This run uses the ASAP7 PDK with modified .lib files. The gates' delay, capacitance and power values were changed, so the results differ from those of the original ASAP7. The other PDK files (.lef, .gds, wire RC) are unchanged.

`src/rtl/mips_fetch_unit.sv`:
```
// mips_fetch_unit: sequential instruction-fetch front end.
// Issues one fetch at a time over a valid/ready imem port, buffers the returned
// words in an FQ_DEPTH-entry queue and hands {instr, pc} to decode.
// Redirects flush the queue and squash the response of any fetch in flight.
// Optional build macro: FETCH_JUMP_PREDECODE_EN -- J/JAL words steer the next
// fetch address to the jump target as they are pushed.
module mips_fetch_unit #(
    parameter logic [31:0] RESET_PC = 32'h0000_0000,
    parameter int unsigned FQ_DEPTH = 4,
    localparam int unsigned CNT_W   = $clog2(FQ_DEPTH) + 1
) (
    input  logic             clk,
    input  logic             reset,
    output logic             imem_req_o,
    output logic [31:0]      imem_addr_o,
    input  logic             imem_rdy_i,
    input  logic             imem_rvalid_i,
    input  logic [31:0]      imem_rdata_i,
    input  logic             redirect_i,
    input  logic [31:0]      redirect_pc_i,
    output logic             instr_valid_o,
    output logic [31:0]      instr_o,
    output logic [31:0]      instr_pc_o,
    input  logic             instr_ready_i,
    output logic [CNT_W-1:0] fq_count_o
);

    localparam int unsigned PTR_W = $clog2(FQ_DEPTH);

    typedef enum logic {
        S_REQ,
        S_WAIT
    } state_t;

    state_t             state;
    logic [31:0]        fetch_pc;
    logic [31:0]        outstanding_pc;
    logic               squash;

    logic [31:0]        fq_instr [FQ_DEPTH];
    logic [31:0]        fq_pc    [FQ_DEPTH];
    logic [PTR_W-1:0]   wr_ptr;
    logic [PTR_W-1:0]   rd_ptr;
    logic [CNT_W-1:0]   count;

    logic               accept;
    logic               push;
    logic               pop;
    logic               still_outstanding;

`ifdef FETCH_JUMP_PREDECODE_EN
    logic               is_jump;
    logic [31:0]        jump_target;

    assign is_jump     = (imem_rdata_i[31:26] == 6'b000010) || (imem_rdata_i[31:26] == 6'b000011);
    assign jump_target = ((outstanding_pc + 32'd4) & 32'hF000_0000)
                       | {4'b0000, imem_rdata_i[25:0], 2'b00};
`endif

    // A request is only offered while a queue slot is free for its response.
    assign imem_req_o  = ~reset && (state == S_REQ) && (count < CNT_W'(FQ_DEPTH));
    assign imem_addr_o = fetch_pc;
    assign accept      = imem_req_o && imem_rdy_i;

    assign push = (state == S_WAIT) && imem_rvalid_i && !squash && !redirect_i;
    assign pop  = instr_valid_o && instr_ready_i;

    // After this cycle a fetch is still in flight if the current one has not
    // returned, or a new one is being accepted right now.
    assign still_outstanding = ((state == S_WAIT) && !imem_rvalid_i) || accept;

    assign instr_valid_o = (count != '0);
    assign instr_o       = instr_valid_o ? fq_instr[rd_ptr] : '0;
    assign instr_pc_o    = instr_valid_o ? fq_pc[rd_ptr]    : '0;
    assign fq_count_o    = count;

    // Fetch FSM, fetch address, squash flag and queue pointers/occupancy.
    always_ff @(posedge clk or posedge reset) begin
        if (reset) begin
            state          <= S_REQ;
            fetch_pc       <= RESET_PC & 32'hFFFF_FFFC;
            outstanding_pc <= '0;
            squash         <= 1'b0;
            wr_ptr         <= '0;
            rd_ptr         <= '0;
            count          <= '0;
        end else if (redirect_i) begin
            wr_ptr   <= '0;
            rd_ptr   <= '0;
            count    <= '0;
            fetch_pc <= redirect_pc_i & 32'hFFFF_FFFC;
            if (still_outstanding) begin
                squash <= 1'b1;
                state  <= S_WAIT;
            end else begin
                squash <= 1'b0;
                state  <= S_REQ;
            end
        end else begin
            case (state)
                S_REQ: begin
                    if (accept) begin
                        outstanding_pc <= fetch_pc;
                        fetch_pc       <= fetch_pc + 32'd4;
                        state          <= S_WAIT;
                    end
                end
                S_WAIT: begin
                    if (imem_rvalid_i) begin
                        squash <= 1'b0;
                        state  <= S_REQ;
`ifdef FETCH_JUMP_PREDECODE_EN
                        if (push && is_jump) begin
                            fetch_pc <= jump_target;
                        end
`endif
                    end
                end
                default: state <= S_REQ;
            endcase
            if (push) begin
                wr_ptr <= wr_ptr + 1'b1;
            end
            if (pop) begin
                rd_ptr <= rd_ptr + 1'b1;
            end
            count <= count + CNT_W'(push) - CNT_W'(pop);
        end
    end

    // Queue storage; contents are only visible through the valid-gated head.
    always_ff @(posedge clk) begin
        if (push) begin
            fq_instr[wr_ptr] <= imem_rdata_i;
            fq_pc[wr_ptr]    <= outstanding_pc;
        end
    end

endmodule

```
`config.mk`:
```
export PLATFORM = asap7
export DESIGN_NAME = mips_fetch_unit
export DESIGN_NICKNAME = d
export VERILOG_FILES = /design/src/rtl/mips_fetch_unit.sv
export SDC_FILE = /design/constraint.sdc
export NUM_CORES = 1
export LEC_CHECK = 0
export BUFFER_PORTS_ARGS = -buffer_cell BUFx2_ASAP7_75t_R
export CORE_ASPECT_RATIO = 2
export CORE_MARGIN = 0.75
export CORE_UTILIZATION = 60
export CORNER = TC
export DETAILED_ROUTE_END_ITERATION = 6
export GPL_ROUTABILITY_DRIVEN = 0
export PLACE_DENSITY = 0.86
export REMOVE_ABC_BUFFERS = 1
export SLEW_MARGIN = 20
export SYNTH_ARGS = -nofsm -noshare
export SYNTH_HDL_FRONTEND = slang
export SYNTH_SLANG_ARGS = --single-unit
export TC_NLDM_LIB_FILES = /design/modified/asap7sc7p5t_AO_RVT_TT_nldm_211120.lib /design/modified/asap7sc7p5t_INVBUF_RVT_TT_nldm_220122.lib /design/modified/asap7sc7p5t_OA_RVT_TT_nldm_211120.lib /design/modified/asap7sc7p5t_SIMPLE_RVT_TT_nldm_211120.lib /design/modified/asap7sc7p5t_SEQ_RVT_TT_nldm_220123.lib
```
`constraint.sdc`:
```
# times in ps, capacitances in fF
create_clock -name clk -period 308 [get_ports clk]
set_input_delay 46.2 -clock clk [delete_from_list [all_inputs] [get_ports clk]]
set_output_delay 46.2 -clock clk [all_outputs]
set_load 1 [all_outputs]
```
`asap7_excerpts/config.mk`:
```
# From asap7/config.mk (excerpt)
# A value set with ?= is a default, which the design's own settings replace.
export DONT_USE_CELLS          = *x1p*_ASAP7* *xp*_ASAP7*
export DONT_USE_CELLS          += SDF* ICG*
export PLACE_DENSITY ?= 0.60
export MIN_ROUTING_LAYER       ?= M2
export MIN_CLK_ROUTING_LAYER   ?= M4
export MAX_ROUTING_LAYER       ?= M7
```
`asap7_excerpts/tech.lef`:
```
# From asap7/lef/asap7_tech_1x_201209.lef (excerpt)
LAYER M2
  TYPE ROUTING ;
  DIRECTION HORIZONTAL ;
  WIDTH 0.018 ;
  PITCH 0.045 0.036 ;
END M2
LAYER M3
  TYPE ROUTING ;
  DIRECTION VERTICAL ;
  PITCH 0.036 ;
  WIDTH 0.018 ;
END M3
LAYER M4
  TYPE ROUTING ;
  DIRECTION HORIZONTAL ;
  PITCH 0.048 ;
  WIDTH 0.024 ;
END M4
LAYER M5
  TYPE ROUTING ;
  DIRECTION VERTICAL ;
  PITCH 0.048 ;
  WIDTH 0.024 ;
END M5
LAYER M6
  TYPE ROUTING ;
  DIRECTION HORIZONTAL ;
  PITCH 0.064 ;
  WIDTH 0.032 ;
END M6
LAYER M7
  TYPE ROUTING ;
  DIRECTION VERTICAL ;
  PITCH 0.064 ;
  WIDTH 0.032 ;
  TYPE ROUTING ;
  DIRECTION VERTICAL ;
END M7
# From asap7/lef/asap7sc7p5t_28_R_1x_220121a.lef (excerpt)
SITE asap7sc7p5t
  CLASS CORE ;
  SIZE 0.054 BY 0.270 ;
END asap7sc7p5t
```
`asap7_excerpts/setRC.tcl`:
```
# From asap7/setRC.tcl (excerpt)
# kohm/um and fF/um, for estimates until the routed wires are extracted.
set_layer_rc -layer M2 -resistance 4.62311E-02 -capacitance 1.84542E-01
set_layer_rc -layer M3 -resistance 3.63251E-02 -capacitance 1.53955E-01
set_layer_rc -layer M4 -resistance 2.03083E-02 -capacitance 1.89434E-01
set_layer_rc -layer M5 -resistance 1.93005E-02 -capacitance 1.71593E-01
set_layer_rc -layer M6 -resistance 1.18619E-02 -capacitance 1.76146E-01
set_layer_rc -layer M7 -resistance 1.25311E-02 -capacitance 1.47030E-01
set_wire_rc -signal -resistance 3.23151E-02 -capacitance 1.73323E-01
set_wire_rc -clock -resistance 5.13971E-02 -capacitance 1.44549E-01
```
`asap7_excerpts/modified/cells.lib`:
```
/* modified .lib: these are not the original PDK's values */
/* An excerpt, not the whole library; the values are the modified ones that the flow read. It holds,
   for a selection of cell families, the type with the most total area after synthesis (run 1). It
   also covers part of the worst setup path after synthesis (run 1). Some of that path's arcs have
   their delay table, with only the index points near the path's slews and loads. Further tables are
   examples, with their first few index points only. All files have the units and conditions of the
   first. Other cells, attributes and tables are omitted. */
/* /design/modified/asap7sc7p5t_AO_RVT_TT_nldm_211120.lib (modified) */
library (asap7sc7p5t_AO_RVT_TT_nldm_211120) {
  delay_model : table_lookup;
  capacitive_load_unit (1,ff);
  leakage_power_unit : "1pW";
  time_unit : "1ps";
  voltage_unit : "1V";
  nom_voltage : 0.7;
  lu_table_template (delay_template_7x7_x1) {
    variable_1 : input_net_transition;
    variable_2 : total_output_net_capacitance;
  }
  cell (AO21x1_ASAP7_75t_R) {
    area : 0.08748;
    leakage_power () {
      value : 77.6531;
    }
    pin (Y) {
      direction : output;
      function : "(A1 * A2) + (B)";
      max_capacitance : 46.08;
    }
    pin (A1) {
      direction : input;
      capacitance : 0.778435;
      rise_capacitance : 0.778435;
      fall_capacitance : 0.766471;
    }
    pin (A2) {
      direction : input;
      capacitance : 0.798028;
      rise_capacitance : 0.798028;
      fall_capacitance : 0.797454;
    }
    pin (B) {
      direction : input;
      capacitance : 0.799032;
      rise_capacitance : 0.790314;
      fall_capacitance : 0.799032;
    }
  }
  cell (AO31x2_ASAP7_75t_R) {
    area : 0.23328;
    pin (Y) {
      direction : output;
      function : "(A1 * A2 * A3) + (B)";
      max_capacitance : 92.16;
      timing () {
        related_pin : "A3";
        timing_sense : positive_unate;
        timing_type : combinational;
        cell_fall (delay_template_7x7_x1) {
          index_1 ("10, 20");
          index_2 ("1.44, 2.88");
          values ( \
            "14.7379, 16.8352", \
            "16.5367, 18.628" \
          );
        }
      }
    }
    pin (A1) {
      direction : input;
      capacitance : 1.55058;
      rise_capacitance : 1.53367;
      fall_capacitance : 1.55058;
    }
    pin (A2) {
      direction : input;
      capacitance : 1.44332;
      rise_capacitance : 1.44332;
      fall_capacitance : 1.44059;
    }
    pin (A3) {
      direction : input;
      capacitance : 1.42891;
      rise_capacitance : 1.42891;
      fall_capacitance : 1.42493;
    }
    pin (B) {
      direction : input;
      capacitance : 1.27648;
      rise_capacitance : 1.27648;
      fall_capacitance : 1.27476;
    }
  }
}
/* /design/modified/asap7sc7p5t_INVBUF_RVT_TT_nldm_220122.lib (modified) */
library (asap7sc7p5t_INVBUF_RVT_TT_nldm_211120) {
  lu_table_template (delay_template_7x7_x1) {
    variable_1 : input_net_transition;
    variable_2 : total_output_net_capacitance;
  }
  cell (BUFx2_ASAP7_75t_R) {
    area : 0.0729;
    leakage_power () {
      value : 53.2061;
    }
    pin (Y) {
      direction : output;
      function : "A";
      max_capacitance : 92.16;
    }
    pin (A) {
      direction : input;
      capacitance : 0.68922;
      rise_capacitance : 0.68922;
      fall_capacitance : 0.689157;
    }
  }
  cell (BUFx3_ASAP7_75t_R) {
    area : 0.08748;
    pin (Y) {
      direction : output;
      function : "A";
      max_capacitance : 92.16;
      timing () {
        related_pin : "A";
        timing_sense : positive_unate;
        timing_type : combinational;
        cell_fall (delay_template_7x7_x1) {
          index_1 ("20, 40, 80");
          index_2 ("5.76, 11.52");
          values ( \
            "18.7418, 23.099", \
            "23.06, 27.5473", \
            "29.0734, 33.7141" \
          );
        }
      }
    }
    pin (A) {
      direction : input;
      capacitance : 0.812171;
      rise_capacitance : 0.812171;
      fall_capacitance : 0.81214;
    }
  }
  cell (INVx1_ASAP7_75t_R) {
    area : 0.04374;
    leakage_power () {
      value : 32.23;
    }
    pin (Y) {
      direction : output;
      function : "!A";
      max_capacitance : 46.08;
      timing () {
        related_pin : "A";
        timing_sense : negative_unate;
        timing_type : combinational;
        cell_rise (delay_template_7x7_x1) {
          index_1 ("5, 10, 20");
          index_2 ("0.72, 1.44");
          values ( \
            "4.69686, 6.69205", \
            "5.91556, 7.89881", \
            "7.88338, 10.3826" \
          );
        }
      }
    }
    pin (A) {
      direction : input;
      capacitance : 0.582732;
      rise_capacitance : 0.582732;
      fall_capacitance : 0.582468;
    }
  }
}
/* /design/modified/asap7sc7p5t_OA_RVT_TT_nldm_211120.lib (modified) */
library (asap7sc7p5t_OA_RVT_TT_nldm_211120) {
  lu_table_template (delay_template_7x7_x1) {
    variable_1 : input_net_transition;
    variable_2 : total_output_net_capacitance;
  }
  power_lut_template (power_template_7x7_x1) {
    variable_1 : input_transition_time;
    variable_2 : total_output_net_capacitance;
  }
  cell (OA21x2_ASAP7_75t_R) {
    area : 0.10206;
    leakage_power () {
      value : 87.1328;
    }
    pin (Y) {
      direction : output;
      function : "(A1 * B) + (A2 * B)";
      max_capacitance : 92.16;
      timing () {
        related_pin : "A1";
        timing_sense : positive_unate;
        timing_type : combinational;
        cell_rise (delay_template_7x7_x1) {
          index_1 ("5, 10");
          index_2 ("1.44, 2.88, 5.76");
          values ( \
            "15.9865, 18.7817, 23.633", \
            "17.1392, 19.9324, 24.7778" \
          );
        }
      }
      internal_power () {
        related_pin : "B";
        when : "(!A1 * A2)";
        rise_power (power_template_7x7_x1) {
          index_1 ("5, 10");
          index_2 ("1.44, 2.88");
          values ( \
            "0.199093, 0.208714", \
            "0.194849, 0.20418" \
          );
        }
      }
    }
    pin (A1) {
      direction : input;
      capacitance : 0.554684;
      rise_capacitance : 0.547145;
      fall_capacitance : 0.554684;
    }
    pin (A2) {
      direction : input;
      capacitance : 0.584891;
      rise_capacitance : 0.583924;
      fall_capacitance : 0.584891;
    }
    pin (B) {
      direction : input;
      capacitance : 0.572654;
      rise_capacitance : 0.572654;
      fall_capacitance : 0.565111;
    }
  }
}
/* /design/modified/asap7sc7p5t_SIMPLE_RVT_TT_nldm_211120.lib (modified) */
library (asap7sc7p5t_SIMPLE_RVT_TT_nldm_211120) {
  lu_table_template (delay_template_7x7_x1) {
    variable_1 : input_net_transition;
    variable_2 : total_output_net_capacitance;
  }
  power_lut_template (power_template_7x7_x1) {
    variable_1 : input_transition_time;
    variable_2 : total_output_net_capacitance;
  }
  cell (AND2x2_ASAP7_75t_R) {
    area : 0.08748;
    leakage_power () {
      value : 89.8716;
    }
    pin (Y) {
      direction : output;
      function : "(A * B)";
      max_capacitance : 92.16;
      timing () {
        related_pin : "A";
        timing_sense : positive_unate;
        timing_type : combinational;
        cell_rise (delay_template_7x7_x1) {
          index_1 ("5, 10, 20");
          index_2 ("1.44, 2.88, 5.76");
          values ( \
            "20.9951, 24.8666, 31.5929", \
            "22.3038, 26.1636, 32.9159", \
            "24.7981, 28.6513, 35.3863" \
          );
        }
      }
    }
    pin (A) {
      direction : input;
      capacitance : 0.468826;
      rise_capacitance : 0.468826;
      fall_capacitance : 0.456;
    }
    pin (B) {
      direction : input;
      capacitance : 0.510532;
      rise_capacitance : 0.510244;
      fall_capacitance : 0.510532;
    }
  }
  cell (FAx1_ASAP7_75t_R) {
    area : 0.20412;
    leakage_power () {
      value : 135.801;
    }
    pin (CON) {
      direction : output;
      function : "(!A * !B) + (!A * !CI) + (!B * !CI)";
      max_capacitance : 46.08;
      timing () {
        related_pin : "A";
        timing_sense : negative_unate;
        timing_type : combinational;
        cell_rise (delay_template_7x7_x1) {
          index_1 ("5, 10");
          index_2 ("0.72, 1.44, 2.88");
          values ( \
            "21.1779, 27.3904, 39.7474", \
            "22.942, 29.2137, 41.5556" \
          );
        }
      }
    }
    pin (SN) {
      direction : output;
      function : "(A * B * !CI) + (A * !B * CI) + (!A * B * CI) + (!A * !B * !CI)";
      max_capacitance : 46.08;
    }
    pin (A) {
      direction : input;
      capacitance : 2.30197;
      rise_capacitance : 2.29735;
      fall_capacitance : 2.30197;
    }
    pin (B) {
      direction : input;
      capacitance : 2.51585;
      rise_capacitance : 2.51478;
      fall_capacitance : 2.51585;
    }
    pin (CI) {
      direction : input;
      capacitance : 1.88302;
      rise_capacitance : 1.8803;
      fall_capacitance : 1.88302;
    }
  }
  cell (NAND2x1_ASAP7_75t_R) {
    area : 0.08748;
    leakage_power () {
      value : 66.6019;
    }
    pin (Y) {
      direction : output;
      function : "(!A) + (!B)";
      max_capacitance : 46.08;
      timing () {
        related_pin : "A";
        timing_sense : negative_unate;
        timing_type : combinational;
        cell_rise (delay_template_7x7_x1) {
          index_1 ("5, 10, 20");
          index_2 ("0.72, 1.44");
          values ( \
            "6.95266, 8.93867", \
            "8.10197, 10.1532", \
            "10.553, 12.5655" \
          );
        }
      }
      internal_power () {
        related_pin : "B";
        rise_power (power_template_7x7_x1) {
          index_1 ("5, 10");
          index_2 ("0.72, 1.44");
          values ( \
            "0.364523, 0.379023", \
            "0.350182, 0.361543" \
          );
        }
      }
    }
    pin (A) {
      direction : input;
      capacitance : 1.109;
      rise_capacitance : 1.109;
      fall_capacitance : 1.06845;
    }
    pin (B) {
      direction : input;
      capacitance : 1.10917;
      rise_capacitance : 1.1075;
      fall_capacitance : 1.10917;
    }
  }
  cell (NOR2x1_ASAP7_75t_R) {
    area : 0.08748;
    leakage_power () {
      value : 38.5695;
    }
    pin (Y) {
      direction : output;
      function : "(!A * !B)";
      max_capacitance : 46.08;
      timing () {
        related_pin : "A";
        timing_sense : negative_unate;
        timing_type : combinational;
        cell_rise (delay_template_7x7_x1) {
          index_1 ("5, 10, 20");
          index_2 ("0.72, 1.44, 2.88");
          values ( \
            "6.55228, 8.53302, 12.4351", \
            "7.6138, 9.61018, 13.5326", \
            "9.2992, 11.5207, 15.4641" \
          );
        }
      }
    }
    pin (A) {
      direction : input;
      capacitance : 1.15156;
      rise_capacitance : 1.1083;
      fall_capacitance : 1.15156;
    }
    pin (B) {
      direction : input;
      capacitance : 1.16976;
      rise_capacitance : 1.16976;
      fall_capacitance : 1.16692;
    }
  }
  cell (OR4x1_ASAP7_75t_R) {
    area : 0.10206;
    leakage_power () {
      value : 63.0671;
    }
    pin (Y) {
      direction : output;
      function : "(A) + (B) + (C) + (D)";
      max_capacitance : 46.08;
      timing () {
        related_pin : "A";
        timing_sense : positive_unate;
        timing_type : combinational;
        cell_fall (delay_template_7x7_x1) {
          index_1 ("10, 20, 40, 80");
          index_2 ("1.44, 2.88");
          values ( \
            "37.3464, 44.0892", \
            "39.7324, 46.4485", \
            "45.5501, 52.2137", \
            "54.5746, 61.6862" \
          );
        }
      }
      timing () {
        related_pin : "B";
        timing_sense : positive_unate;
        timing_type : combinational;
        cell_fall (delay_template_7x7_x1) {
          index_1 ("5, 10, 20");
          index_2 ("1.44, 2.88, 5.76");
          values ( \
            "39.1744, 45.9189, 57.1724", \
            "40.2227, 46.9497, 58.2071", \
            "42.4363, 49.1626, 60.4288" \
          );
        }
      }
    }
    pin (A) {
      direction : input;
      capacitance : 0.643869;
      rise_capacitance : 0.643869;
      fall_capacitance : 0.639898;
    }
    pin (B) {
      direction : input;
      capacitance : 0.596003;
      rise_capacitance : 0.58436;
      fall_capacitance : 0.596003;
    }
    pin (C) {
      direction : input;
      capacitance : 0.591599;
      rise_capacitance : 0.579991;
      fall_capacitance : 0.591599;
    }
    pin (D) {
      direction : input;
      capacitance : 0.612611;
      rise_capacitance : 0.599175;
      fall_capacitance : 0.612611;
    }
  }
  cell (TIEHIx1_ASAP7_75t_R) {
    area : 0.04374;
    leakage_power () {
      value : 0.31566;
    }
    pin (H) {
      direction : output;
      function : "1";
    }
  }
  cell (XNOR2x2_ASAP7_75t_R) {
    area : 0.16038;
    leakage_power () {
      value : 167.941;
    }
    pin (Y) {
      direction : output;
      function : "(A * B) + (!A * !B)";
      max_capacitance : 92.16;
      timing () {
        related_pin : "A";
        timing_sense : positive_unate;
        timing_type : combinational;
        when : "B";
        cell_rise (delay_template_7x7_x1) {
          index_1 ("5, 10, 20");
          index_2 ("1.44, 2.88");
          values ( \
            "19.8862, 23.2423", \
            "20.9348, 24.2904", \
            "22.9763, 26.3209" \
          );
        }
      }
    }
    pin (A) {
      direction : input;
      capacitance : 0.972655;
      rise_capacitance : 0.968393;
      fall_capacitance : 0.972655;
    }
    pin (B) {
      direction : input;
      capacitance : 0.940348;
      rise_capacitance : 0.940348;
      fall_capacitance : 0.83577;
    }
  }
}
/* /design/modified/asap7sc7p5t_SEQ_RVT_TT_nldm_220123.lib (modified) */
library (asap7sc7p5t_SEQ_RVT_TT_nldm_220123) {
  lu_table_template (delay_template_7x7) {
    variable_1 : input_net_transition;
    variable_2 : total_output_net_capacitance;
  }
  power_lut_template (passive_power_template_7x1) {
    variable_1 : input_transition_time;
  }
  cell (DFFASRHQNx1_ASAP7_75t_R) {
    area : 0.37908;
    pin (QN) {
      direction : output;
      function : "IQN";
      max_capacitance : 46.08;
      timing () {
        related_pin : "CLK";
        timing_sense : non_unate;
        timing_type : rising_edge;
        cell_fall (delay_template_7x7) {
          index_1 ("5, 10");
          index_2 ("1.44, 2.88, 5.76");
          values ( \
            "45.3437, 52.4286, 62.9033", \
            "46.6892, 53.7774, 64.2521" \
          );
        }
      }
    }
    pin (CLK) {
      direction : input;
      capacitance : 0.573995;
      rise_capacitance : 0.573995;
      fall_capacitance : 0.571759;
    }
    pin (D) {
      direction : input;
      capacitance : 0.696482;
      rise_capacitance : 0.696482;
      fall_capacitance : 0.692856;
    }
    pin (RESETN) {
      direction : input;
      capacitance : 0.91734;
      rise_capacitance : 0.91734;
      fall_capacitance : 0.914282;
    }
    pin (SETN) {
      direction : input;
      capacitance : 1.33852;
      rise_capacitance : 1.33578;
      fall_capacitance : 1.33852;
    }
    ff (IQN,IQNN) {
      clear : "!SETN";
      clocked_on : "CLK";
      next_state : "!D";
      preset : "!RESETN";
    }
  }
  cell (DFFHQNx1_ASAP7_75t_R) {
    area : 0.2916;
    leakage_power () {
      value : 144.734;
    }
    pin (QN) {
      direction : output;
      function : "IQN";
      max_capacitance : 46.08;
    }
    pin (CLK) {
      direction : input;
      capacitance : 0.588673;
      rise_capacitance : 0.588339;
      fall_capacitance : 0.588673;
      internal_power () {
        when : "(!D * !QN)";
        fall_power (passive_power_template_7x1) {
          index_1 ("5, 10, 20");
          values ( \
            "0.665651, 0.66167, 0.654827" \
          );
        }
      }
    }
    pin (D) {
      direction : input;
      capacitance : 0.692939;
      rise_capacitance : 0.692939;
      fall_capacitance : 0.689075;
    }
    ff (IQN,IQNN) {
      clocked_on : "CLK";
      next_state : "!D";
    }
  }
}
```
# results with the modified .lib
; ---- Yosys cells after proc, flatten, opt, wreduce, memory -nomap -nowiden
; Memory sizes are Yosys's and may differ from the RTL's.
; Cells that the tools add are included.
[totals]
register_bits = 73
mem_bits_rw = 256
inputBits = 70
output_inout_bits = 101
n_memories = 2
[mem_list]
columns = name, depth, word_bits, rd, rd_clocked_by_memory_dff, wr, line_no
row1 = fq_instr, 4, 32, 1, 0, 1, 40  ; logic [31:0] fq_instr [FQ_DEPTH];
row2 = fq_pc, 4, 32, 1, 0, 1, 41  ; logic [31:0] fq_pc [FQ_DEPTH];
[op_classes]
addsub = 5
order_cmp = 1
eq_ne = 1
mux = 20
bitwise_logic = 3
reduce_logical = 21
[ops]
columns = op, n
row1 = 2-to-1 mux 32 bit, 5
row2 = adder 32 x 3 -> 32 bit (second input constant), 1
row3 = nonzero test 2 bit, 5
row4 = 2-to-1 mux 1 bit, 9
row5 = logical AND 1 bit, 8
row6 = 2-to-1 mux 2 bit, 4
row7 = adder 2 x 1 -> 2 bit (second input constant), 2
row8 = AND reduction 2 bit, 2
row9 = adder 3 x 1 -> 3 bit, 1
row10 = logical NOT 1 bit, 3
row11 = < comparator 3 bit (second input constant), 1
row12 = 2-to-1 mux 3 bit, 1
row13 = NOT 1 bit, 3
row14 = AND reduction 3 bit, 1
row15 = nonzero test 3 bit, 1
row16 = subtractor 3 x 1 -> 3 bit, 1
row17 = != test 2 bit (second input constant), 1
row18 = one-hot mux 1 bit (2 select lines), 1
row19 = logical OR 1 bit, 1

; ---- Longest topological paths before layout
; Gate-level depths: netlist (run 1).
[depth]
depth_word = 7
mapped_depth = 8
mapped_depth_nobuf = 8

; ---- Least setup slack after synthesis (run 1)
; OpenSTA, ideal clock, no wires.
[synth_path]
path_type = reg2reg
start = register fetch_pc[5] (netlist: imem_addr_o[5])
end = register fetch_pc[22] (netlist: imem_addr_o[22])
setup_ps = 5.7
arrival_time_ps = 285.2
path_slack_ps = 17.1
stages_incl_launch_ff = 7
path_buffers = 1
synth_period_minus_slack_ps = 290.9
path_cell_list = DFFASRHQNx1 > OR4x1 > OR4x1 > BUFx3 > OR4x1 > OR3x1 > AO31x2
[synth_via]
elab_chain_len = 4
[synth_lines]
columns = element, line_no
row1 = "start, declared", 36  ; logic [31:0] fetch_pc;
row2 = "start signal, assigned", 81  ; fetch_pc <= RESET_PC & 32'hFFFF_FFFC;
row3 = "start signal, assigned", 91  ; fetch_pc <= redirect_pc_i & 32'hFFFF_FFFC;
row4 = "start signal, assigned", 104  ; fetch_pc <= fetch_pc + 32'd4;
row5 = adder 32 x 3 -> 32 bit, 104
row6 = 2-to-1 mux 32 bit, 102  ; if (accept) begin
row7 = 2-to-1 mux 32 bit, 100  ; case (state)
row8 = 2-to-1 mux 32 bit, 87  ; end else if (redirect_i) begin
; No other way between the ends. The select of a mux whose other input is x is not followed.
; A chain may end at the register's enable or synchronous reset.

; ---- Worst setup path in the final report (run 1)
[layout_path]
start = register rd_ptr[0]
end = output instr_o[1]
[layout_via]
elab_chain_len = 2
[layout_lines]
columns = element, line_no
row1 = "start, declared", 43  ; logic [PTR_W-1:0] rd_ptr;
row2 = "start signal, assigned", 125  ; rd_ptr <= rd_ptr + 1'b1;
row3 = memory read (4 x 32 bit), --
row4 = 2-to-1 mux 32 bit, 73  ; assign instr_o = instr_valid_o ? fq_instr[rd_ptr] : '0;
row5 = "end, declared", 22  ; output logic [31:0] instr_o,
; No other way between the ends.

; ---- Use of the excerpt's cells after synthesis (run 1)
[synth_cells_by_type]
columns = lib_cell, n, area_um2
row1 = DFFHQNx1, 248, 72.317
row2 = DFFASRHQNx1, 69, 26.157
row3 = NAND2x1, 220, 19.246
row4 = OA21x2, 154, 15.717
row5 = AO21x1, 157, 13.734
row6 = AND2x2, 151, 13.209
row7 = BUFx2, 119, 8.675
row8 = INVx1, 168, 7.348
row9 = NOR2x1, 69, 6.036
row10 = XNOR2x2, 29, 4.651
row11 = OR4x1, 21, 2.143
row12 = AO31x2, 1, 0.233
row13 = FAx1, 1, 0.204
row14 = BUFx3, 1, 0.087
row15 = TIEHIx1, 1, 0.044
row16 = types not in the excerpt (12), 246, 27.454
row17 = all cells, 1655, 217.257

; ---- Cell delays on the worst setup path before layout (run 1)
; OpenSTA, ideal clock, no wires.
[synth_path_start]
path_type = reg2reg
launch_clk_at_ps = 0.0
[synth_path_arcs]
columns = lib_cell, arc, edges, input_transition_ps, fanout, load_fF, arc_delay_ps, t_out_ps
row1 = DFFASRHQNx1, CLK to QN, rise to fall, 0.0, 6, 4.12, 55.6, 55.6
row2 = OR4x1, A to Y, fall to fall, 35.9, 5, 2.77, 50.5, 106.1
row3 = OR4x1, C to Y, fall to fall, 28.7, 8, 4.35, 58.2, 164.3
row4 = BUFx3, A to Y, fall to fall, 39.0, 10, 6.25, 23.2, 187.5
row5 = OR4x1, B to Y, fall to fall, 12.9, 3, 2.53, 46.0, 233.5
row6 = OR3x1, B to Y, fall to fall, 26.9, 1, 1.42, 36.8, 270.2
row7 = AO31x2, A3 to Y, fall to fall, 17.6, 1, 0.69, 15.0, 285.2
[synth_path_end]
arrival_time_ps = 285.2
t_required_ps = 302.3
path_slack_ps = 17.1

# results with the modified .lib
==> results of run 1 <==
-- layout make-up --
| class | count | area, µm² | area share [%] |
|---|---|---|---|
| inverters | 168 | 7.36 | 3.04 |
| multi-input cells | 1048 | 103 | 42.4 |
| clock inverters | 9 | 1.59 | 0.656 |
| clock buffers | 16 | 4.55 | 1.88 |
| repair buffers | 218 | 18.7 | 7.71 |
| well taps | 198 | 5.77 | 2.38 |
| flip-flops and latches | 317 | 98.5 | 40.7 |
| tie cells | 73 | 3.19 | 1.32 |
-- how the worst max path moves through the flow --
stage / cells after the start / from / endpoint / slack (ps)
6_report: 6 / rd_ptr[0]$_DFFE_PP0P_ / instr_o[1] / -9
3_3_place_gp: 9 / imem_rvalid_i / fq_count_o[2]$_DFF_PP0_ / 18
2_1_floorplan: 3 / rd_ptr[0]$_DFFE_PP0P_ / rd_ptr[1]$_DFFE_PP0P_ / -577
4_1_cts: 6 / rd_ptr[0]$_DFFE_PP0P_ / instr_pc_o[24] / 8
5_1_grt: 6 / rd_ptr[0]$_DFFE_PP0P_ / instr_o[1] / 0.2
3_5_place_dp: 9 / imem_rvalid_i / fq_count_o[2]$_DFF_PP0_ / 17
-- kinds of logic after synthesis --
group           Yosys count  share of synthesized area, %
other cells               2                        0.0403
buf+inv                 288                          7.42
fa+ha+maj                 1                        0.0940
flops                   317                          45.3
simple gates            515                          21.1
compound gates          503                          23.9
xor+xnor                 29                          2.14
-- per-stage QoR --
| step | utilization, % | hold WS [ps] | instance area, µm² | setup TNS (ps) |
|---|---|---|---|---|
| finish | 67.4 | 1.63 | 242 | -58.6 |
| global route | 67.4 | 0.588 | 242 | 0 |
| global placement | 65.4 | 41.6 | 235 | 0 |
| floorplan | - | 41.0 | 212 | -112015 |
| detailed placement | 65.4 | 42.1 | 235 | 0 |
| CTS | 67.2 | 0.737 | 242 | 0 |
-- registers in the layout (all words and copies together) (netlist names) --
name	cells
squash	1
imem_addr_o	30
state	1
outstanding_pc	30
rd_ptr	2
fq_instr	128
wr_ptr	2
fq_count_o	3
fq_pc	120
-- report_power, final --
| group | switching (mW) | internal, mW |
|---|---|---|
| logic | 0.754 | 1.18 |
| registers | 0.288 | 1.92 |
| clock network | 0.489 | 0.367 |
-- critical path: stages (launching register included) --
cell	delay (ps)
DFFASRHQNx1	57
BUFx10	24
BUFx10	33
NAND2x1	15
OA211x2	21
OA21x2	16
BUFx2	12
-- metal layers --
layer  vias up  track usage [%]  part of all wire [%]  wire [µm]
M1        5715                -                     -          -
M2        7888             24.6                    34       1420
M3         865             27.2                    54       2250
M4          89             2.42                    10        419
M5           0             2.43                   2.5        103
M6           0                0                     0          0
M7           -                0                     0          0
-- cell usage in the layout, fill, tap and decap left out, types with 4 or more instances in the layout --
| cell type | n |
|---|---|
| DFFHQNx1 | 248 |
| AND3x1 | 11 |
| DFFASRHQNx1 | 69 |
| TIELOx1 | 4 |
| XNOR2x2 | 29 |
| OA211x2 | 124 |
| TIEHIx1 | 69 |
| BUFx16f | 13 |
| NAND2x1 | 220 |
| OR2x2 | 12 |
| BUFx6f | 13 |
| OR5x1 | 10 |
| AO21x1 | 157 |
| OAI21x1 | 5 |
| NOR2x1 | 69 |
| OA21x2 | 154 |
| AOI21x1 | 60 |
| AND2x2 | 151 |
| OR4x1 | 21 |
| OR3x1 | 19 |
| BUFx3 | 25 |
| BUFx8 | 5 |
| INVx1 | 169 |
| BUFx2 | 173 |
-- repair_timing --
item                                    4_1_cts  5_1_grt
resized for setup                             0        3
endpoints found under the hold margin         5        6
endpoints found under the setup margin        0       12
hold buffers                                  5        4
==> metrics.md, run 1 <==
| Metric | Value |
|---|---|
| Grt ovf | `0` |
| Synth area leaders | `DFFHQNx1 (33%), DFFASRHQNx1 (12%), NAND2x1 (8.9%)` |
| Mapped Area | `217 µm²` |
| Initial DRC Count | `345` |
| DP Cell Count | `2012` |
| Residual DRC | `0` |
| Hold EP | `fq_instr[2][10]$_DFFE_PP_` |
| Die outline height | `28.4 µm` |
| Most frequent cell after synthesis | `DFFHQNx1` |
| Cells after Synth | `1655` |
| Crit-path max FO | `39` |
| Vias in the first global route | `14000` |
| Total chip power | `5.00 mW` |
| Place WS | `16.7 ps` |
| Dpl hpwl | `2780 µm` |
| MaxCap Viol Count | `0` |
| Worst-Skew Late Latency | `60 ps` |
| 1st-pass router iterations | `4` |
| First-pass GRT wire length | `6640 µm` |
| Via density per instance | `7.11` |
| Fill cells | `1782` |
| Clock sinks | `317` |
| Primary FF master, synth | `DFFHQNx1` |
| Synth async-reset ratio | `21.8%` |
| Root Buffer | `BUFx8` |
| CTS max path bufs | `3` |
| Sequential share of the synthesized area | `45.3%` |
| CTS H-Tree Depth | `1` |
| Die Width | `15.0 µm` |
| Nets | `1912` |
| Setup slack after layout | `-9.47 ps` |
| HP Class | `input pin to flop` |
| Crit share post-route | `103%` |
| Critical path arrival | `271 ps` |
| Synth top cells by count | `DFFHQNx1 (248), NAND2x1 (220), INVx1 (168)` |
| # Post-CTS Setup Buffers | `0` |
| R2R Setup Slk | `15 ps` |
| Non-Filler Instances | `2047` |
| CTS tree | `done` |
| Cts bufs inserted | `15` |
| Fraction of layout cells with a size suffix above 1 | `38.6%` |
| Final Setup Violations | `14` |
| Outcome | `finished, violations left` |
| Number of diodes | `0` |
| GRT Total Usage | `11.7%` |
| Critical Path Sink Type | `output port` |
| R2r endpoint | `imem_addr_o[22]$_DFFE_PP0P_` |
| Max_slew headroom | `53.6%` |
| Crit path time final | `317 ps` |
| Largest net degree at the start of global routing | `72` |
| Ports | `171` |
| R2R cell count | `6` |
| Worst hold path depth | `2` |
| Max Fclk | `3150 MHz` |
| Critical path type | `flop to output port` |
| Synth Warn # | `1` |
| Port Buffers | `164` |
| Synthesized area per cell | `0.131 µm²` |
| Largest area contributor in the netlist | `DFFHQNx1` |
| Post-Route WL | `4180 µm` |
| Initial Util | `60.4%` |
| Power Density | `20600 nW/µm²` |
| Worst R2R Start | `imem_addr_o[6]$_DFFE_PP0P_` |
| Leakage | `128 nW` |
| Synth cell types | `27` |
| Worst slew pin tran | `148 ps` |
| Final Hold Violating Endpoints | `0` |
| Post-Route Skew | `8.61 ps` |
| Vias | `14600` |
| WL/cell | `2.04 µm` |
| Start point of the worst hold path | `imem_rdata_i[10]` |
| Clock slew at reported path FFs | `20 ps` |
| Final Max Tran Viols | `0` |
| Die area | `425 µm²` |
| Rows | `99` |
| RSZ-0062 raised after global routing | `false` |
| Flops & latches, synth | `317` |
| Post-route ant nets | `0` |
| Worst path required time | `262 ps` |
| Area growth syn-to-layout | `11.5%` |
| Failing checks | `setup timing` |
| Top cell type's share of synthesized area | `33.3%` |
| Core box area | `359 µm²` |
| Peak VDD IR | `7.89 mV` |
| Startpoint Class | `flop` |
Power figures use the tool's default switching activity.
==> run 2, diff against run 1 <==
Settings changed: PLACE_DENSITY 0.86 to 0.82.
# results with the modified .lib
==> metrics.md, run 2 (synthesis gave the netlist of run 1 again) <==
| Metric | Value |
|---|---|
| Outcome | `finished, violations left` |
| Failing checks | `setup timing` |
| Rows | `99` |
| Final instance area | `241 µm²` |
| Dpl cell area | `235 µm²` |
| First-pass GRT wire length | `6670 µm` |
| Fraction of layout cells with a size suffix above 1 | `38.7%` |
| Fill cells | `1848` |
| Setup slack after layout | `-4.66 ps` |
| Hold EP | `fq_instr[2][31]$_DFFE_PP_` |
| Start point of the worst hold path | `imem_rdata_i[31]` |
| Worst-Skew Late Latency | `61 ps` |
| Clock sinks | `317` |
| Crit-path max FO | `74` |
| MaxCap Viol Count | `0` |
| Final Setup Violations | `5` |
| Clock slew at reported path FFs | `17 ps` |
| Post-Route Skew | `8.46 ps` |
| Worst hold path depth | `2` |
| Die outline height | `28.4 µm` |
| Startpoint Class | `flop` |
| Crit path time final | `313 ps` |
| WL/cell | `2.03 µm` |
| Area growth syn-to-layout | `11.0%` |
| Hold slack | `2.02 ps` |
| Ports | `171` |
| R2r endpoint | `imem_addr_o[30]$_DFFE_PP0P_` |
| Worst path required time | `262 ps` |
| M3 GRT Util | `27.0%` |
| Vias in the first global route | `13900` |
| Max Fclk | `3200 MHz` |
| Largest net degree at the start of global routing | `92` |
| Max reg flops | `128` |
| Number of diodes | `0` |
| Cts bufs inserted | `15` |
| Post-Route WL | `4160 µm` |
| Commonest non-fill, non-tap cells in the layout | `DFFHQNx1 (248), NAND2x1 (219), BUFx2 (176)` |
| Port Buffers | `164` |
| Most common cell after layout, fill and taps aside | `DFFHQNx1` |
| Residual DRC | `0` |
| Initial DRC Count | `280` |
| M4 usage | `2.31%` |
| Root Buffer | `BUFx8` |
| Reg with most FFs | `fq_instr` |
| Worst slew pin tran | `171 ps` |
| Critical path type | `flop to output port` |
| Critical Path Sink Type | `output port` |
| R2R Setup Slk | `18 ps` |
| GRT M2 Usage | `25.6%` |
| Crit share post-route | `102%` |
| Leakage | `127 nW` |
| Vias | `14600` |
| Regs by FF count | `fq_instr (128), fq_pc (120)` |
| Power Density | `20600 nW/µm²` |
| Dpl hpwl | `2720 µm` |
| CTS H-Tree Depth | `1` |
| RSZ-0062 raised after global routing | `false` |
| Top Usage Layer GRT | `M3` |
| Die area | `425 µm²` |
| CTS tree | `done` |
| Core box area | `359 µm²` |
| Die Width | `15.0 µm` |
| Initial Util | `60.4%` |
| GRT Total Usage | `11.8%` |
| Peak VDD IR | `8.41 mV` |
| Post-route ant nets | `0` |
| R2R cell count | `5` |
| 1st-pass router iterations | `4` |
| Worst R2R Start | `imem_addr_o[18]$_DFFE_PP0P_` |
| Via density per instance | `7.11` |
| Grt ovf | `0` |
| Critical path arrival | `266 ps` |
| HP Class | `input pin to flop` |
| Nets | `1913` |
| Final Hold Violating Endpoints | `0` |
| Final Max Tran Viols | `0` |
| Max_slew headroom | `46.7%` |
| CTS max path bufs | `3` |
-- run 2: per-stage QoR --
step | power (mW) | utilization (%) | setup WS (ps) | setup TNS, ps | std cells
finish | 4.97 | 67.1 | -4.66 | -14.3 | 2048
global route | 5.11 | 67.1 | 1.24 | 0 | 2048
CTS | 4.99 | 66.9 | 1.25 | 0 | 2042
detailed placement | 4.18 | 65.3 | 18.1 | 0 | 2012
global placement | 4.15 | 65.3 | 19.8 | 0 | 2012
floorplan | 3.60 | - | -577 | -112015 | 1606
-- run 2: final cells by class --
class	instances	area, µm²	area share (%)
Clock buffer	19	4.86	2.01
Multi-Input combinational cell	1048	103	42.6
Inverter	168	7.38	3.06
Clock inverter	6	0.525	0.218
Sequential cell	317	98.5	40.8
Timing Repair Buffer	219	18.2	7.57
Tap cell	198	5.77	2.39
Tie cell	73	3.19	1.32
-- run 2: worst max path at each step --
stage,startpoint,endpoint,slack (ps)
6_report,rd_ptr[0]$_DFFE_PP0P_,instr_pc_o[19],-5
5_1_grt,fq_count_o[1]$_DFF_PP0_,instr_o[28],1
4_1_cts,rd_ptr[1]$_DFFE_PP0P_,instr_o[8],1
3_5_place_dp,imem_rvalid_i,fq_count_o[2]$_DFF_PP0_,18
3_3_place_gp,imem_rvalid_i,fq_count_o[2]$_DFF_PP0_,20
2_1_floorplan,rd_ptr[0]$_DFFE_PP0P_,rd_ptr[1]$_DFFE_PP0P_,-577
-- run 2: report_power, final --
group	internal (mW)	switching, mW
Sequential	1.93	0.287
Clock	0.370	0.476
Combinational	1.17	0.749
Total	3.46	1.51
-- run 2: critical path, stage by stage, from the launching register on --
cell	delay, ps
DFFASRHQNx1	57
BUFx10	22
NAND2x1	26
OA211x2	23
OA21x2	17
BUFx2	12
-- run 2: repair_timing --
action                                  4_1_cts  5_1_grt
gates resized for setup                       0        8
setup buffers                                 0        0
endpoints found under the setup margin        0       39
hold buffers                                  5        6
hold endpoints to repair                      5        6
-- run 2: per-layer routing --
layer	routed length, µm	up-vias	share of wire (%)
M1	-	5717	-
M5	81	0	1.9
M3	2230	800	53
M4	411	68	9.9
M7	0	-	0
M2	1440	7969	35
M6	0	0	0
==> run 3, diff against run 2 <==
Settings changed: BUFFER_PORTS_ARGS -buffer_cell BUFx2_ASAP7_75t_R to -buffer_cell BUFx4_ASAP7_75t_R.
# results with the modified .lib
==> metrics.md, run 3 (synthesis gave the netlist of run 1 again) <==
| Metric | Value |
|---|---|
| Outcome | `finished, violations left` |
| Failing checks | `setup timing` |
| Area growth syn-to-layout | `12.6%` |
| Vias | `14500` |
| Reg with most FFs | `fq_instr` |
| Critical path arrival | `273 ps` |
| Finished Core Util | `68.1%` |
| Number of diodes | `0` |
| Fin Setup TNS | `-75.1 ps` |
| Port Buffers | `164` |
| CP max stage cell | `DFFASRHQNx1` |
| Residual DRC | `0` |
| Crit. path cell count | `4` |
| Clock slew at reported path FFs | `24 ps` |
| Max stage delay on crit path | `55 ps` |
| MaxCap Viol Count | `0` |
| HP Class | `input pin to flop` |
| Peak VDD IR | `6.93 mV` |
| Grt ovf | `0` |
| CP bufs+invs | `2` |
| Crit path time final | `319 ps` |
| Sw Pwr | `1.51 mW` |
| Crit-path max FO | `120` |
| Fill cells | `1881` |
| Startpoint Class | `flop` |
| Worst path required time | `262 ps` |
| Power share of the clock group | `16.5%` |
| Max_slew headroom | `44.3%` |
| M4 usage | `2.25%` |
| Worst hold path depth | `2` |
| Rows | `99` |
| Die area | `425 µm²` |
| M3 GRT Util | `26.9%` |
| R2R cell count | `6` |
| Post-route ant nets | `0` |
| Max Fclk | `3140 MHz` |
| Combinational power share | `40.1%` |
| WL/cell | `2.02 µm` |
| Worst-Skew Late Latency | `59 ps` |
| Regs by FF count | `fq_instr (128), fq_pc (120)` |
| Crit share post-route | `103%` |
| GRT M2 Usage | `24.6%` |
| Sequential Power Share | `43.4%` |
| GRT Total Usage | `11.7%` |
| Cts bufs inserted | `15` |
| Hold slack | `2.43 ps` |
| Root Buffer | `BUFx8` |
| Leakage | `130 nW` |
| CTS max path bufs | `3` |
| Nets | `1896` |
| Top Usage Layer GRT | `M3` |
| Die Width | `15.0 µm` |
| Initial DRC Count | `329` |
| Max reg flops | `128` |
| DP Cell Count | `2005` |
| Critical Path Sink Type | `output port` |
| Most common cell after layout, fill and taps aside | `DFFHQNx1` |
| CTS H-Tree Depth | `1` |
| Worst slew pin tran | `178 ps` |
| Final Setup Violations | `10` |
| Vias in the first global route | `13800` |
| Dpl hpwl | `2730 µm` |
| Internal Power | `3.59 mW` |
| Initial Util | `60.4%` |
| Die outline height | `28.4 µm` |
| Post-Route WL | `4110 µm` |
| Core box area | `359 µm²` |
| Commonest non-fill, non-tap cells in the layout | `DFFHQNx1 (248), NAND2x1 (220), INVx1 (169)` |
| Power Density | `20800 nW/µm²` |
| Critical path type | `flop to output port` |
| First-pass GRT wire length | `6590 µm` |
| Non-Filler Instances | `2031` |
| Family with the most delay on the worst path | `compound AO/OA/AOI/OAI gates` |
| 1st-pass router iterations | `4` |
| Clock sinks | `317` |
| RSZ-0062 raised after global routing | `false` |
| CTS tree | `done` |
| Total chip power | `5.10 mW` |
| Sw Ratio | `29.6%` |
| Largest net degree at the start of global routing | `121` |
| Crit-path cells | `BUFx10 > OA211x2 > OA21x2 > BUFx4` |
| Setup slack after layout | `-10.8 ps` |
| Ports | `171` |
| Final Hold Violating Endpoints | `0` |
| Post-Route Skew | `7.08 ps` |
| Final Max Tran Viols | `0` |
| Via density per instance | `7.15` |
| Fraction of layout cells with a size suffix above 1 | `38.0%` |
## run 3: cell count changes in the layout (fill, tap and decap cells not counted), moves of 2 or more
cell / previous run / this run
INVx5: 0 / 2
BUFx4f: 2 / 0
BUFx10: 5 / 3
BUFx6f: 13 / 7
BUFx4: 0 / 165
BUFx2: 176 / 2
## run 3: final cells by class
cell class	instances	area [µm²]	area share [%]
inverter	168	7.36	3.01
sequential	317	98.5	40.3
tap	198	5.77	2.36
clock inverter	9	1.30	0.530
clock buffer	16	4.45	1.82
timing repair buffer	202	21.5	8.80
tie	73	3.19	1.31
multi-input combinational	1048	103	41.9
## run 3: power groups by stage
stage | combinational (mW) | sequential, mW | clock [mW]
final | 2.04 | 2.21 | 0.841
after global routing | 2.13 | 2.23 | 0.879
after CTS | 2.06 | 2.22 | 0.848
after detailed placement | 2.05 | 2.26 | 0
after global placement | 2.04 | 2.25 | 0
after floorplan | 1.32 | 2.28 | 0
## run 3: metrics by stage
step | cell area (µm²) | setup WS, ps
CTS | 245 | 5.19
global route | 245 | 2.05
finish | 245 | -10.8
detailed placement | 239 | 11.2
floorplan | 212 | -577
global placement | 239 | 15.6
## run 3: per-layer routing
metal	up-vias	wire, µm
M1	5683	-
M2	8004	1420
M3	761	2210
M4	73	380
M5	0	98
M6	0	0
M7	-	0
## run 3: final timing paths
path                                             from                              to  slack (ps)
setup / recovery                rd_ptr[0]$_DFFE_PP0P_                     instr_o[19]         -11
hold / removal                       imem_rdata_i[26]       fq_instr[2][26]$_DFFE_PP_           2
setup reg to reg           imem_addr_o[6]$_DFFE_PP0P_     imem_addr_o[22]$_DFFE_PP0P_          14
hold reg to reg                 fq_pc[0][7]$_DFFE_PP_           fq_pc[0][7]$_DFFE_PP_          42
max in group asynchronous                       reset  outstanding_pc[13]$_DFFE_PP0P_         201
min in group asynchronous                       reset      imem_addr_o[4]$_DFFE_PP0P_          14
## run 3: worst register-to-register path, stage delays in order (launching register included)
cell	delay [ps]
DFFASRHQNx1	54
OR4x1	57
OR4x1	46
BUFx3	20
OR4x1	57
OR3x1	38
AO31x2	15
## run 3: what timing repair did
item,CTS,global route
hold buffers,1,0
gates resized for setup,0,1
setup endpoints to repair,0,14
hold endpoints to repair,1,0
setup buffers,0,0
